==> config.mk <==
export PLATFORM = ihp-sg13g2
export DESIGN_NAME = aes_xts_block_sequencer
export DESIGN_NICKNAME = d
export VERILOG_FILES = /design/src/rtl/aes_xts_seq_pkg.sv /design/src/rtl/aes_xts_blk_counter.sv /design/src/rtl/aes_xts_block_sequencer.sv
export SDC_FILE = /design/constraint.sdc
export NUM_CORES = 1
export LEC_CHECK = 0
export BUFFER_PORTS_ARGS = -buffer_cell sg13g2_buf_4
export CAP_MARGIN = 20
export CORE_MARGIN = 35
export CORE_UTILIZATION = 64
export CTS_BUF_LIST = sg13g2_buf_4
export DETAILED_ROUTE_END_ITERATION = 10
export GPL_ROUTABILITY_DRIVEN = 0
export HOLD_SLACK_MARGIN = 0.03
export MAX_ROUTING_LAYER = Metal4
export PLACE_DENSITY_LB_ADDON = 0.05
export SYNTH_ARGS = -nofsm -noshare
export SYNTH_HDL_FRONTEND = slang
export SYNTH_SLANG_ARGS = --single-unit
==> constraint.sdc <==
create_clock -name inClk -period 3.4 [get_ports inClk]
set_input_delay 0.68 -clock inClk [delete_from_list [all_inputs] [get_ports inClk]]
set_output_delay 0.68 -clock inClk [all_outputs]
set_load 0.02 [all_outputs]
==> src/rtl/aes_xts_seq_pkg.sv <==
// Shared state encoding, sizes and config check for the AES-XTS block sequencer.
package aes_xts_seq_pkg;

   localparam int AES_BLOCK_BITS = 128;
   localparam int SIZE_W         = 8;

   typedef enum logic [2:0] {
      S_IDLE,
      S_FETCH,
      S_RUN,
      S_STEAL_FETCH,
      S_STEAL_RUN,
      S_DONE
   } seqState_t;

   // Decrypt-with-stealing tweak shuffle ahead of block m-1
   typedef enum logic [1:0] {
      TW_SAVE,
      TW_NEXT,
      TW_DONE
   } tweakPhase_t;

   // A partial last block needs a full block in front of it to steal from.
   function automatic logic isIllegalCfg(input logic numIsZero,
                                         input logic numIsOne,
                                         input logic [SIZE_W-1:0] sizeLast);
      logic stealing;
      stealing = (sizeLast != SIZE_W'(AES_BLOCK_BITS));
      return numIsZero || (sizeLast == '0) ||
             (sizeLast > SIZE_W'(AES_BLOCK_BITS)) || (stealing && numIsOne);
   endfunction

endpackage

==> src/rtl/aes_xts_blk_counter.sv <==
// Block counter: cleared with a terminal value on load, saturates at that terminal.
module aes_xts_blk_counter #(
   parameter int BLOCK_CNT_W = 16
) (
   input  logic                   inClk,
   input  logic                   inRstN,
   input  logic                   inLoad,
   input  logic [BLOCK_CNT_W-1:0] inTerminal,
   input  logic                   inInc,
   output logic                   outAtTerm
);

   logic [BLOCK_CNT_W-1:0] countReg;
   logic [BLOCK_CNT_W-1:0] termReg;
   logic [BLOCK_CNT_W-1:0] countPlusOne;

   assign countPlusOne = countReg + 1'b1;
   // High while the block in flight is the last full one.
   assign outAtTerm    = (countReg != termReg) && (countPlusOne == termReg);

   always_ff @(posedge inClk) begin
      if (!inRstN) begin
         countReg <= '0;
         termReg  <= '0;
      end else if (inLoad) begin
         countReg <= '0;
         termReg  <= inTerminal;
      end else if (inInc && (countReg != termReg)) begin
         countReg <= countPlusOne;
      end
   end

endmodule

==> src/rtl/aes_xts_block_sequencer.sv <==
// Sequences one XTS data unit through data-in register, AES core and tweak generator.
// Optional decrypt tweak handling: define AES_XTS_SEQ_DECRYPT_EN.
module aes_xts_block_sequencer
   import aes_xts_seq_pkg::*;
#(
   parameter int BLOCK_CNT_W = 16
) (
   input  logic                   inClk,
   input  logic                   inRstN,
   input  logic                   inStart,
   input  logic [BLOCK_CNT_W-1:0] inNumBlocks,
   input  logic [SIZE_W-1:0]      inSizeLastData,
   input  logic                   inExtValid,
   output logic                   outExtReady,
   output logic                   outExtWr,
   output logic                   outIntWr,
   output logic                   outLastBlock,
   output logic [SIZE_W-1:0]      outSizeLastData,
   output logic                   outCoreStart,
   input  logic                   inCoreDone,
   output logic                   outTweakNext,
`ifdef AES_XTS_SEQ_DECRYPT_EN
   input  logic                   inDecrypt,
   output logic                   outTweakSave,
   output logic                   outTweakRestore,
`endif
   output logic                   outOutValid,
   output logic                   outOutPartial,
   output logic                   outBusy,
   output logic                   outDone,
   output logic                   outErr
);

   seqState_t              stateReg, stateNext;
   logic                   stealReg;
   logic                   coreStartReg;
   logic                   errReg, errNext;
   logic [SIZE_W-1:0]      sizeReg;
   logic                   cntLoad, cntInc, cntAtTerm;
   logic [BLOCK_CNT_W-1:0] nFullLoad;
   logic                   stealIn, cfgIllegal, twHold;

   assign stealIn    = (inSizeLastData != SIZE_W'(AES_BLOCK_BITS));
   assign cfgIllegal = isIllegalCfg(inNumBlocks == '0, inNumBlocks == BLOCK_CNT_W'(1),
                                    inSizeLastData);
   assign nFullLoad  = stealIn ? (inNumBlocks - 1'b1) : inNumBlocks;

   aes_xts_blk_counter #(
      .BLOCK_CNT_W (BLOCK_CNT_W)
   ) uBlkCounter (
      .inClk      (inClk),
      .inRstN     (inRstN),
      .inLoad     (cntLoad),
      .inTerminal (nFullLoad),
      .inInc      (cntInc),
      .outAtTerm  (cntAtTerm)
   );

`ifdef AES_XTS_SEQ_DECRYPT_EN
   logic        decryptReg;
   tweakPhase_t twPhaseReg, twPhaseNext;

   // Fetch of block m-1 is held off until the tweak is saved and advanced.
   assign twHold = decryptReg && stealReg && cntAtTerm && (twPhaseReg != TW_DONE);

   always_ff @(posedge inClk) begin
      if (!inRstN) begin
         decryptReg <= 1'b0;
         twPhaseReg <= TW_SAVE;
      end else begin
         twPhaseReg <= twPhaseNext;
         if ((stateReg == S_IDLE) && inStart) decryptReg <= inDecrypt;
      end
   end
`else
   assign twHold = 1'b0;
`endif

   always_ff @(posedge inClk) begin
      if (!inRstN) begin
         stateReg     <= S_IDLE;
         stealReg     <= 1'b0;
         sizeReg      <= '0;
         coreStartReg <= 1'b0;
         errReg       <= 1'b0;
      end else begin
         stateReg     <= stateNext;
         coreStartReg <= outExtWr;
         errReg       <= errNext;
         if ((stateReg == S_IDLE) && inStart) begin
            sizeReg  <= inSizeLastData;
            stealReg <= stealIn;
         end
      end
   end

   always_comb begin
      stateNext     = stateReg;
      outExtReady   = 1'b0;
      outIntWr      = 1'b0;
      outLastBlock  = 1'b0;
      outTweakNext  = 1'b0;
      outOutValid   = 1'b0;
      outOutPartial = 1'b0;
      outDone       = 1'b0;
      errNext       = 1'b0;
      cntLoad       = 1'b0;
      cntInc        = 1'b0;
`ifdef AES_XTS_SEQ_DECRYPT_EN
      outTweakSave    = 1'b0;
      outTweakRestore = 1'b0;
      twPhaseNext     = twPhaseReg;
`endif
      case (stateReg)
         S_IDLE: begin
            if (inStart) begin
               if (cfgIllegal) begin
                  errNext = 1'b1;
               end else begin
                  cntLoad   = 1'b1;
                  stateNext = S_FETCH;
`ifdef AES_XTS_SEQ_DECRYPT_EN
                  twPhaseNext = TW_SAVE;
`endif
               end
            end
         end
         S_FETCH: begin
            if (twHold) begin
`ifdef AES_XTS_SEQ_DECRYPT_EN
               if (twPhaseReg == TW_SAVE) begin
                  outTweakSave = 1'b1;
                  twPhaseNext  = TW_NEXT;
               end else begin
                  outTweakNext = 1'b1;
                  twPhaseNext  = TW_DONE;
               end
`endif
            end else begin
               // Merge mode stays off: a lone external write must land as-is.
               outExtReady = 1'b1;
               if (inExtValid) stateNext = S_RUN;
            end
         end
         S_RUN: begin
            if (inCoreDone) begin
               outOutValid = 1'b1;
               cntInc      = 1'b1;
               if (!cntAtTerm) begin
                  outTweakNext = 1'b1;
                  stateNext    = S_FETCH;
               end else if (stealReg) begin
                  outOutPartial = 1'b1;
                  stateNext     = S_STEAL_FETCH;
`ifdef AES_XTS_SEQ_DECRYPT_EN
                  if (decryptReg) outTweakRestore = 1'b1;
                  else            outTweakNext    = 1'b1;
`else
                  outTweakNext = 1'b1;
`endif
               end else begin
                  stateNext = S_DONE;
               end
            end
         end
         S_STEAL_FETCH: begin
            outExtReady  = 1'b1;
            outLastBlock = 1'b1;
            if (inExtValid) begin
               outIntWr  = 1'b1;
               stateNext = S_STEAL_RUN;
            end
         end
         S_STEAL_RUN: begin
            if (inCoreDone) begin
               outOutValid = 1'b1;
               stateNext   = S_DONE;
            end
         end
         S_DONE: begin
            outDone   = 1'b1;
            stateNext = S_IDLE;
         end
         default: stateNext = S_IDLE;
      endcase
   end

   assign outExtWr        = inExtValid & outExtReady;
   assign outCoreStart    = coreStartReg;
   assign outErr          = errReg;
   assign outSizeLastData = sizeReg;
   assign outBusy         = (stateReg != S_IDLE);

endmodule

==> impl_metrics.py, run 1 <==
metrics = {
    "sta": {
        "tightest_slew_ns": 0.313,
        "rsz0062_at_grt": "no",
        "hold_violations": 0,
        "finalWorstPathRequiredPeriod_ns": 2.77,
        "drv_fanout": 0,
        "drv_slew": 0,
        "fmaxAchievable_mhz": 362,
        "fin_setup_tns_ns": 0,
        "finClkSkew_ns": 0.00465,
        "setup-violations-final": 0,
        "fin_crit_sh": 0.813,
        "max_slew_margin": 0.875,
    },
    "synth": {
        "ys_ff_latch": 46,
        "yosysTopAreaCellShare": 0.413,
        "postSynthCellCount": 366,
        "synth_top_area_cell": "dfrbpq_1",
        "yosysSeqAreaShare": 0.413,
        "synth_flop_cell": "dfrbpq_1",
        "yosys_warnings": 1,
        "synth_area_sq_mm": 0.00546,
        "synth_area_leaders": "dfrbpq_1 (41%), xor2_1 (6.1%), nor2_1 (5.7%), xnor2_1 (4.8%), a21oi_1 (4.7%)",
        "yosys-top-cells-count": "dfrbpq_1 (46), nor2_1 (43), a21oi_1 (28)",
        "synth.avg_cell_area_sq_um": 14.9,
        "synth_most_common_cell": "dfrbpq_1",
        "synth_cell_types": 36,
    },
    "cts": {
        "cts_tree": "done",
        "cts_buffers": 9,
        "clkTransAtPathRegs_ns": 0.05,
        "post-cts-setup-buffer-count": 0,
        "cts_sinks": 46,
        "cts_resized": 0,
        "root_buffer": "buf_4",
        "clockBufferDepth": 2,
        "ctsHoldBuffers": 0,
        "htreeDepth": 3,
        "clk_latency_ns": 0.23,
    },
    "route": {
        "wl_per_cell_microns": 24.6,
        "drt_first_pass_iters": 4,
        "drt-total-wl_mm": 11.6,
        "vias_per_cell": 6.04,
        "drt-initial-drc-count": 206,
        "ant_nets": 0,
        "drcViolationCount": 0,
        "num_vias": 2841,
    },
    "final_layout": {
        "layout-drive-gt1-share": 0.138,
        "final_area_sq_mm": 0.00656,
        "antenna_cells": 0,
        "nets": 499,
        "syn_to_final_growth_pct": 20.1,
    },
    "floorplan": {
        "dieArea_sq_mm": 0.0264,
        "fp.dieH_microns": 162,
        "initial_utilization": 0.682,
        "die-width_microns": 162,
        "rows": 23,
        "core_sq_mm": 0.00801,
        "io_pins": 48,
        "tap_cells": 0,
    },
    "setup_path": {
        "ff2ff_path_depth": 8,
        "cp_max_fo": 7,
        "critical_path_class": "reg -> out",
        "path_delay_family": "simple AND/OR/NAND/NOR gates",
        "worst_path_most_repeated_cell": "nand4_1",
        "crit_chain": "nand4_1 -> buf_1 -> nor4_1 -> xnor2_1 -> a221oi_1 -> nand4_1 -> or3_1 -> nor2_1 -> buf_4",
        "critPathCaptureType": "output port",
        "required_ns": 2.72,
        "critPathBufInv": 2,
        "crit_slowest_cell": "nand4_1",
        "timing.rr.start": "uBlkCounter.countReg[2]",
        "cp.arrival_ns": 2.09,
        "regToRegSetupSlack_ns": 1.47,
        "rr_endpoint": "stateReg[1]",
        "critPathLaunch": "uBlkCounter.countReg[2]",
        "cp-start-kind": "register",
        "crit_path_max_incr_delay_ns": 0.30,
    },
    "min_path": {
        "worstHoldEndpoint": "outSizeLastData[7]",
        "holdPathStages": 2,
        "hold_class": "reg -> reg",
        "min_from": "outSizeLastData[7]",
    },
    "global_routing": {
        "grt_usage": 0.0828,
        "grt_pass1_wl_mm": 18.1,
        "grt_max_degree": 9,
        "antenna_found_initial": 0,
        "grt_overflow": 0,
        "grt_pass1_vias": 2889,
    },
    "power": {
        "p_leak_nw": 131,
        "vdd_drop_max_mv": 2.87,
        "power_density_mw_per_mm2": 194,
    },
    "status": {
        "status": "finished clean",
    },
    "place": {
        "dp_hpwl_mm": 9.48,
        "numPortBuffers": 47,
        "post_dp_cell_area_sq_mm": 0.00642,
    },
    "run": {
        "max-cap-violations": 0,
    },
}
[state kept, by name (all words and copies together), names as in the netlist]
name,flops
stealReg,1
outCoreStart,1
stateReg,3
uBlkCounter.countReg,16
outSizeLastData,8
uBlkCounter.termReg,16
outErr,1
[worst max path at each step]
| stage | to | slack [ns] | cells past startpoint |
|---|---|---|---|
| final | outOutPartial | 0.63 | 9 |
| after global routing | outOutPartial | 0.46 | 9 |
| after CTS | outOutPartial | 0.68 | 9 |
| after detailed placement | outOutPartial | 0.95 | 9 |
| after global placement | outOutPartial | 1.03 | 9 |
| after floorplan | outOutPartial | 1.23 | 9 |
[power by group]
part           internal (mW)  switching, mW
registers              0.787         0.0276
clock network         0.0991          0.119
logic                  0.103          0.135
total                  0.989          0.282
[metrics by stage]
step / instances / utilization / power [mW] / worst slack [ns] / hold WS [ns]
global route: 470 / 0.818 / 1.32 / 0.462 / 0.330
CTS: 470 / 0.818 / 1.28 / 0.680 / 0.312
finish: 470 / 0.818 / 1.27 / 0.634 / 0.305
global placement: 459 / 0.801 / 1.05 / 1.03 / 0.288
floorplan: 411 / - / 0.967 / 1.23 / 0.274
detailed placement: 459 / 0.801 / 1.06 / 0.947 / 0.298
[final cells by class]
cell class	count	area, sq um
clock inverter	2	10.9
sequential	46	2250
tie	46	334
clock buffer	9	131
inverter	13	72.6
multi-input combinational	291	2960
timing repair buffer	63	798
fill	319	1460
[tightest hold or removal path, delay by kind of cell (launching register included)]
kind | cells | cell delay, ns
flops | 1 | 0.19
compound gates | 1 | 0.05
simple gates | 1 | 0.03
[placed cells by master, fill, tap and decap left out, types with 16 or more instances in the layout]
cell type	Yosys	layout
xnor2_1	18	18
o21ai_1	18	18
nand3_1	19	19
dfrbpq_1	46	46
nand2_1	27	27
tiehi	1	46
buf_1	12	16
a21oi_1	28	28
buf_4	1	56
nor2_1	43	43
nor3_1	22	22
xor2_1	23	23
[kinds of logic (layout without fill, tap and decap cells)]
kind of cell / after synthesis / count (layout) / share of synthesized area
AO/OA/AOI/OAI: 56 / 56 / 0.100
XOR/XNOR: 41 / 41 / 0.109
buffers and inverters: 28 / 87 / 0.0445
flip-flops: 46 / 46 / 0.413
multiplexers: 3 / 3 / 0.0103
other: 1 / 46 / 0.00133
AND/OR/NAND/NOR: 191 / 191 / 0.322
[routing by layer]
layer,GRT usage,part of all wire,wire length (microns)
Metal5,-,0,0
Metal4,0.000335,0.029,341
Metal3,0.101,0.46,5330
Metal2,0.143,0.51,5910
Note: power is estimated with default switching activity, not from simulation.
==> run 2, diff against run 1 <==
--- a/config.mk
+++ b/config.mk
@@ -8,7 +8,7 @@
 export BUFFER_PORTS_ARGS = -buffer_cell sg13g2_buf_4
 export CAP_MARGIN = 20
 export CORE_MARGIN = 35
-export CORE_UTILIZATION = 64
+export CORE_UTILIZATION = 54
 export CTS_BUF_LIST = sg13g2_buf_4
 export DETAILED_ROUTE_END_ITERATION = 10
 export GPL_ROUTABILITY_DRIVEN = 0
==> constraint.sdc (replaced) <==
create_clock -name inClk -period 2.49 [get_ports inClk]
set_input_delay 0.498 -clock inClk [delete_from_list [all_inputs] [get_ports inClk]]
set_output_delay 0.498 -clock inClk [all_outputs]
set_load 0.02 [all_outputs]
==> run 2 against run 1 <==
Clock-buffer cell count stayed put. Sequential share of layout area decreased by 0.46 points. Flip-flop and latch count unchanged. Utilization is 12 points lower. Hold slack got worse by 0.0019 ns. Critical endpoint unchanged. Die area rose by 10%. Global-route usage decreased by 0.91 points. Largest power group unchanged. Power increased by 37%. Sequential power rose by 36%. Via count down 2.7%. Routed wire length fell by 1.6%. Register-to-register slack worse by 0.75 ns.
==> impl_metrics.py, run 2 (synthesis gave the netlist of run 1 again) <==
metrics = {
    "setup_path": {
        "cp.arrival_ns": 1.87,
        "cp-start-kind": "register",
        "required_ns": 1.99,
        "critPathCaptureType": "output port",
        "ff2ff_path_depth": 9,
        "critical_path_class": "reg -> out",
        "cp_max_fo": 7,
    },
    "final_layout": {
        "fillCellCount": 468,
        "utilization": 0.702,
        "final_cells": 479,
        "final_area_sq_mm": 0.00666,
        "final_common_cell": "buf_4",
        "nets": 508,
        "layout-drive-gt1-share": 0.152,
        "final_cell_mix": "buf_4 (57), tiehi (46), dfrbpq_1 (44), nor2_1 (43), a21oi_1 (28)",
        "antenna_cells": 0,
        "syn_to_final_growth_pct": 21.9,
    },
    "route": {
        "drt-initial-drc-count": 239,
        "num_vias": 2764,
        "wl_metal3_mm": 5.04,
        "wl_per_cell_microns": 23.8,
        "wl_metal4_microns": 465,
        "wl_metal2_mm": 5.90,
        "vias_per_cell": 5.77,
        "drt-total-wl_mm": 11.4,
        "ant_nets": 0,
        "drt_first_pass_iters": 4,
        "drcViolationCount": 0,
    },
    "cts": {
        "ctsHoldBuffers": 0,
        "cts_tree": "done",
        "clkTransAtPathRegs_ns": 0.05,
        "htreeDepth": 3,
        "cts_buffers": 9,
        "cts_sinks": 46,
        "clk_latency_ns": 0.23,
        "root_buffer": "buf_4",
        "clockBufferDepth": 2,
    },
    "place": {
        "pre_cts_ws_ns": 0.195,
        "dpl.cell_count": 463,
        "numPortBuffers": 47,
        "post_dp_cell_area_sq_mm": 0.00645,
        "dp_hpwl_mm": 9.29,
    },
    "power": {
        "p_total_mw": 1.74,
        "p_leak_nw": 209,
        "internal-power_mw": 1.35,
        "power_density_mw_per_mm2": 261,
        "vdd_drop_max_mv": 2.75,
        "p_clk_frac": 0.175,
        "sw_frac_of_total": 0.221,
        "p_comb_frac": 0.186,
        "pwr-share-seq": 0.638,
        "switchingPower_mw": 0.384,
    },
    "min_path": {
        "holdPathStages": 2,
        "hold_class": "reg -> reg",
    },
    "run": {
        "max-cap-violations": 0,
    },
    "sta": {
        "drv_slew": 0,
        "rsz0062_at_grt": "no",
        "hold_violations": 0,
        "drv_fanout": 0,
        "fin_ws_ns": 0.122,
        "fin_setup_tns_ns": 0,
        "max_slew_margin": 0.869,
        "finClkSkew_ns": 0.00429,
        "setup-violations-final": 0,
        "tightest_slew_ns": 0.329,
        "finalWorstPathRequiredPeriod_ns": 2.37,
        "whs_ns": 0.303,
        "fin_crit_sh": 0.951,
        "fmaxAchievable_mhz": 422,
    },
    "floorplan": {
        "tap_cells": 0,
        "core_sq_mm": 0.00948,
        "dieArea_sq_mm": 0.0291,
        "initial_utilization": 0.576,
        "fp.dieH_microns": 171,
        "die-width_microns": 171,
        "io_pins": 48,
        "rows": 25,
    },
    "global_routing": {
        "grt_pass1_vias": 2795,
        "antenna_found_initial": 0,
        "grt_pass1_wl_mm": 17.7,
        "grt_max_degree": 9,
        "grt_usage": 0.0737,
        "grt_overflow": 0,
    },
    "status": {
        "status": "finished clean",
    },
}
run 2: final cells by class:
cell class	count	area (sq um)	area share
clock inverter	2	10.9	0.00164
inverter	13	72.6	0.0109
timing repair buffer	72	876	0.132
sequential	46	2260	0.339
tie	46	334	0.0501
clock buffer	9	131	0.0196
multi-input combinational	291	2980	0.447
run 2: timing repair:
| action | 4_1_cts | 5_1_grt |
|---|---|---|
| endpoints found under the setup margin | 1 | 2 |
| resized for setup | 0 | 4 |
| setup buffers | 1 | 4 |
| pin swaps | 1 | 4 |
| hold endpoints to repair | 0 | 0 |
run 2: final timing paths:
kind | start | endpoint | slack, ns
worst max-delay path | uBlkCounter.countReg[3] | outOutPartial | 0.12
worst max register to register | uBlkCounter.countReg[3] | stateReg[2] | 0.72
worst min register to register | uBlkCounter.termReg[15] | uBlkCounter.termReg[15] | 0.30
worst min-delay path | uBlkCounter.termReg[15] | uBlkCounter.termReg[15] | 0.30
run 2: power by group through the flow:
stage	registers, mW	clock network [mW]	logic [mW]
detailed placement	1.12	0	0.322
global route	1.11	0.342	0.359
finish	1.11	0.305	0.324
CTS	1.11	0.314	0.323
floorplan	1.12	0	0.199
global placement	1.12	0	0.318
run 2: layer usage:
metal	share of wire	vias to the layer above	track usage
Metal3	0.44	64	0.0865
Metal1	-	1490	-
Metal2	0.52	1210	0.131
Metal4	0.041	0	0
Metal5	0	-	-
run 2: critical path, cell delays in order, from the launching register on:
cell and delay [ns]:
dfrbpq_1 0.23, nand4_1 0.20, buf_2 0.14, nor3_2 0.20, a22oi_1 0.13, a221oi_1 0.17, nand4_1 0.18, or3_1 0.21
nor2_1 0.07, buf_4 0.11
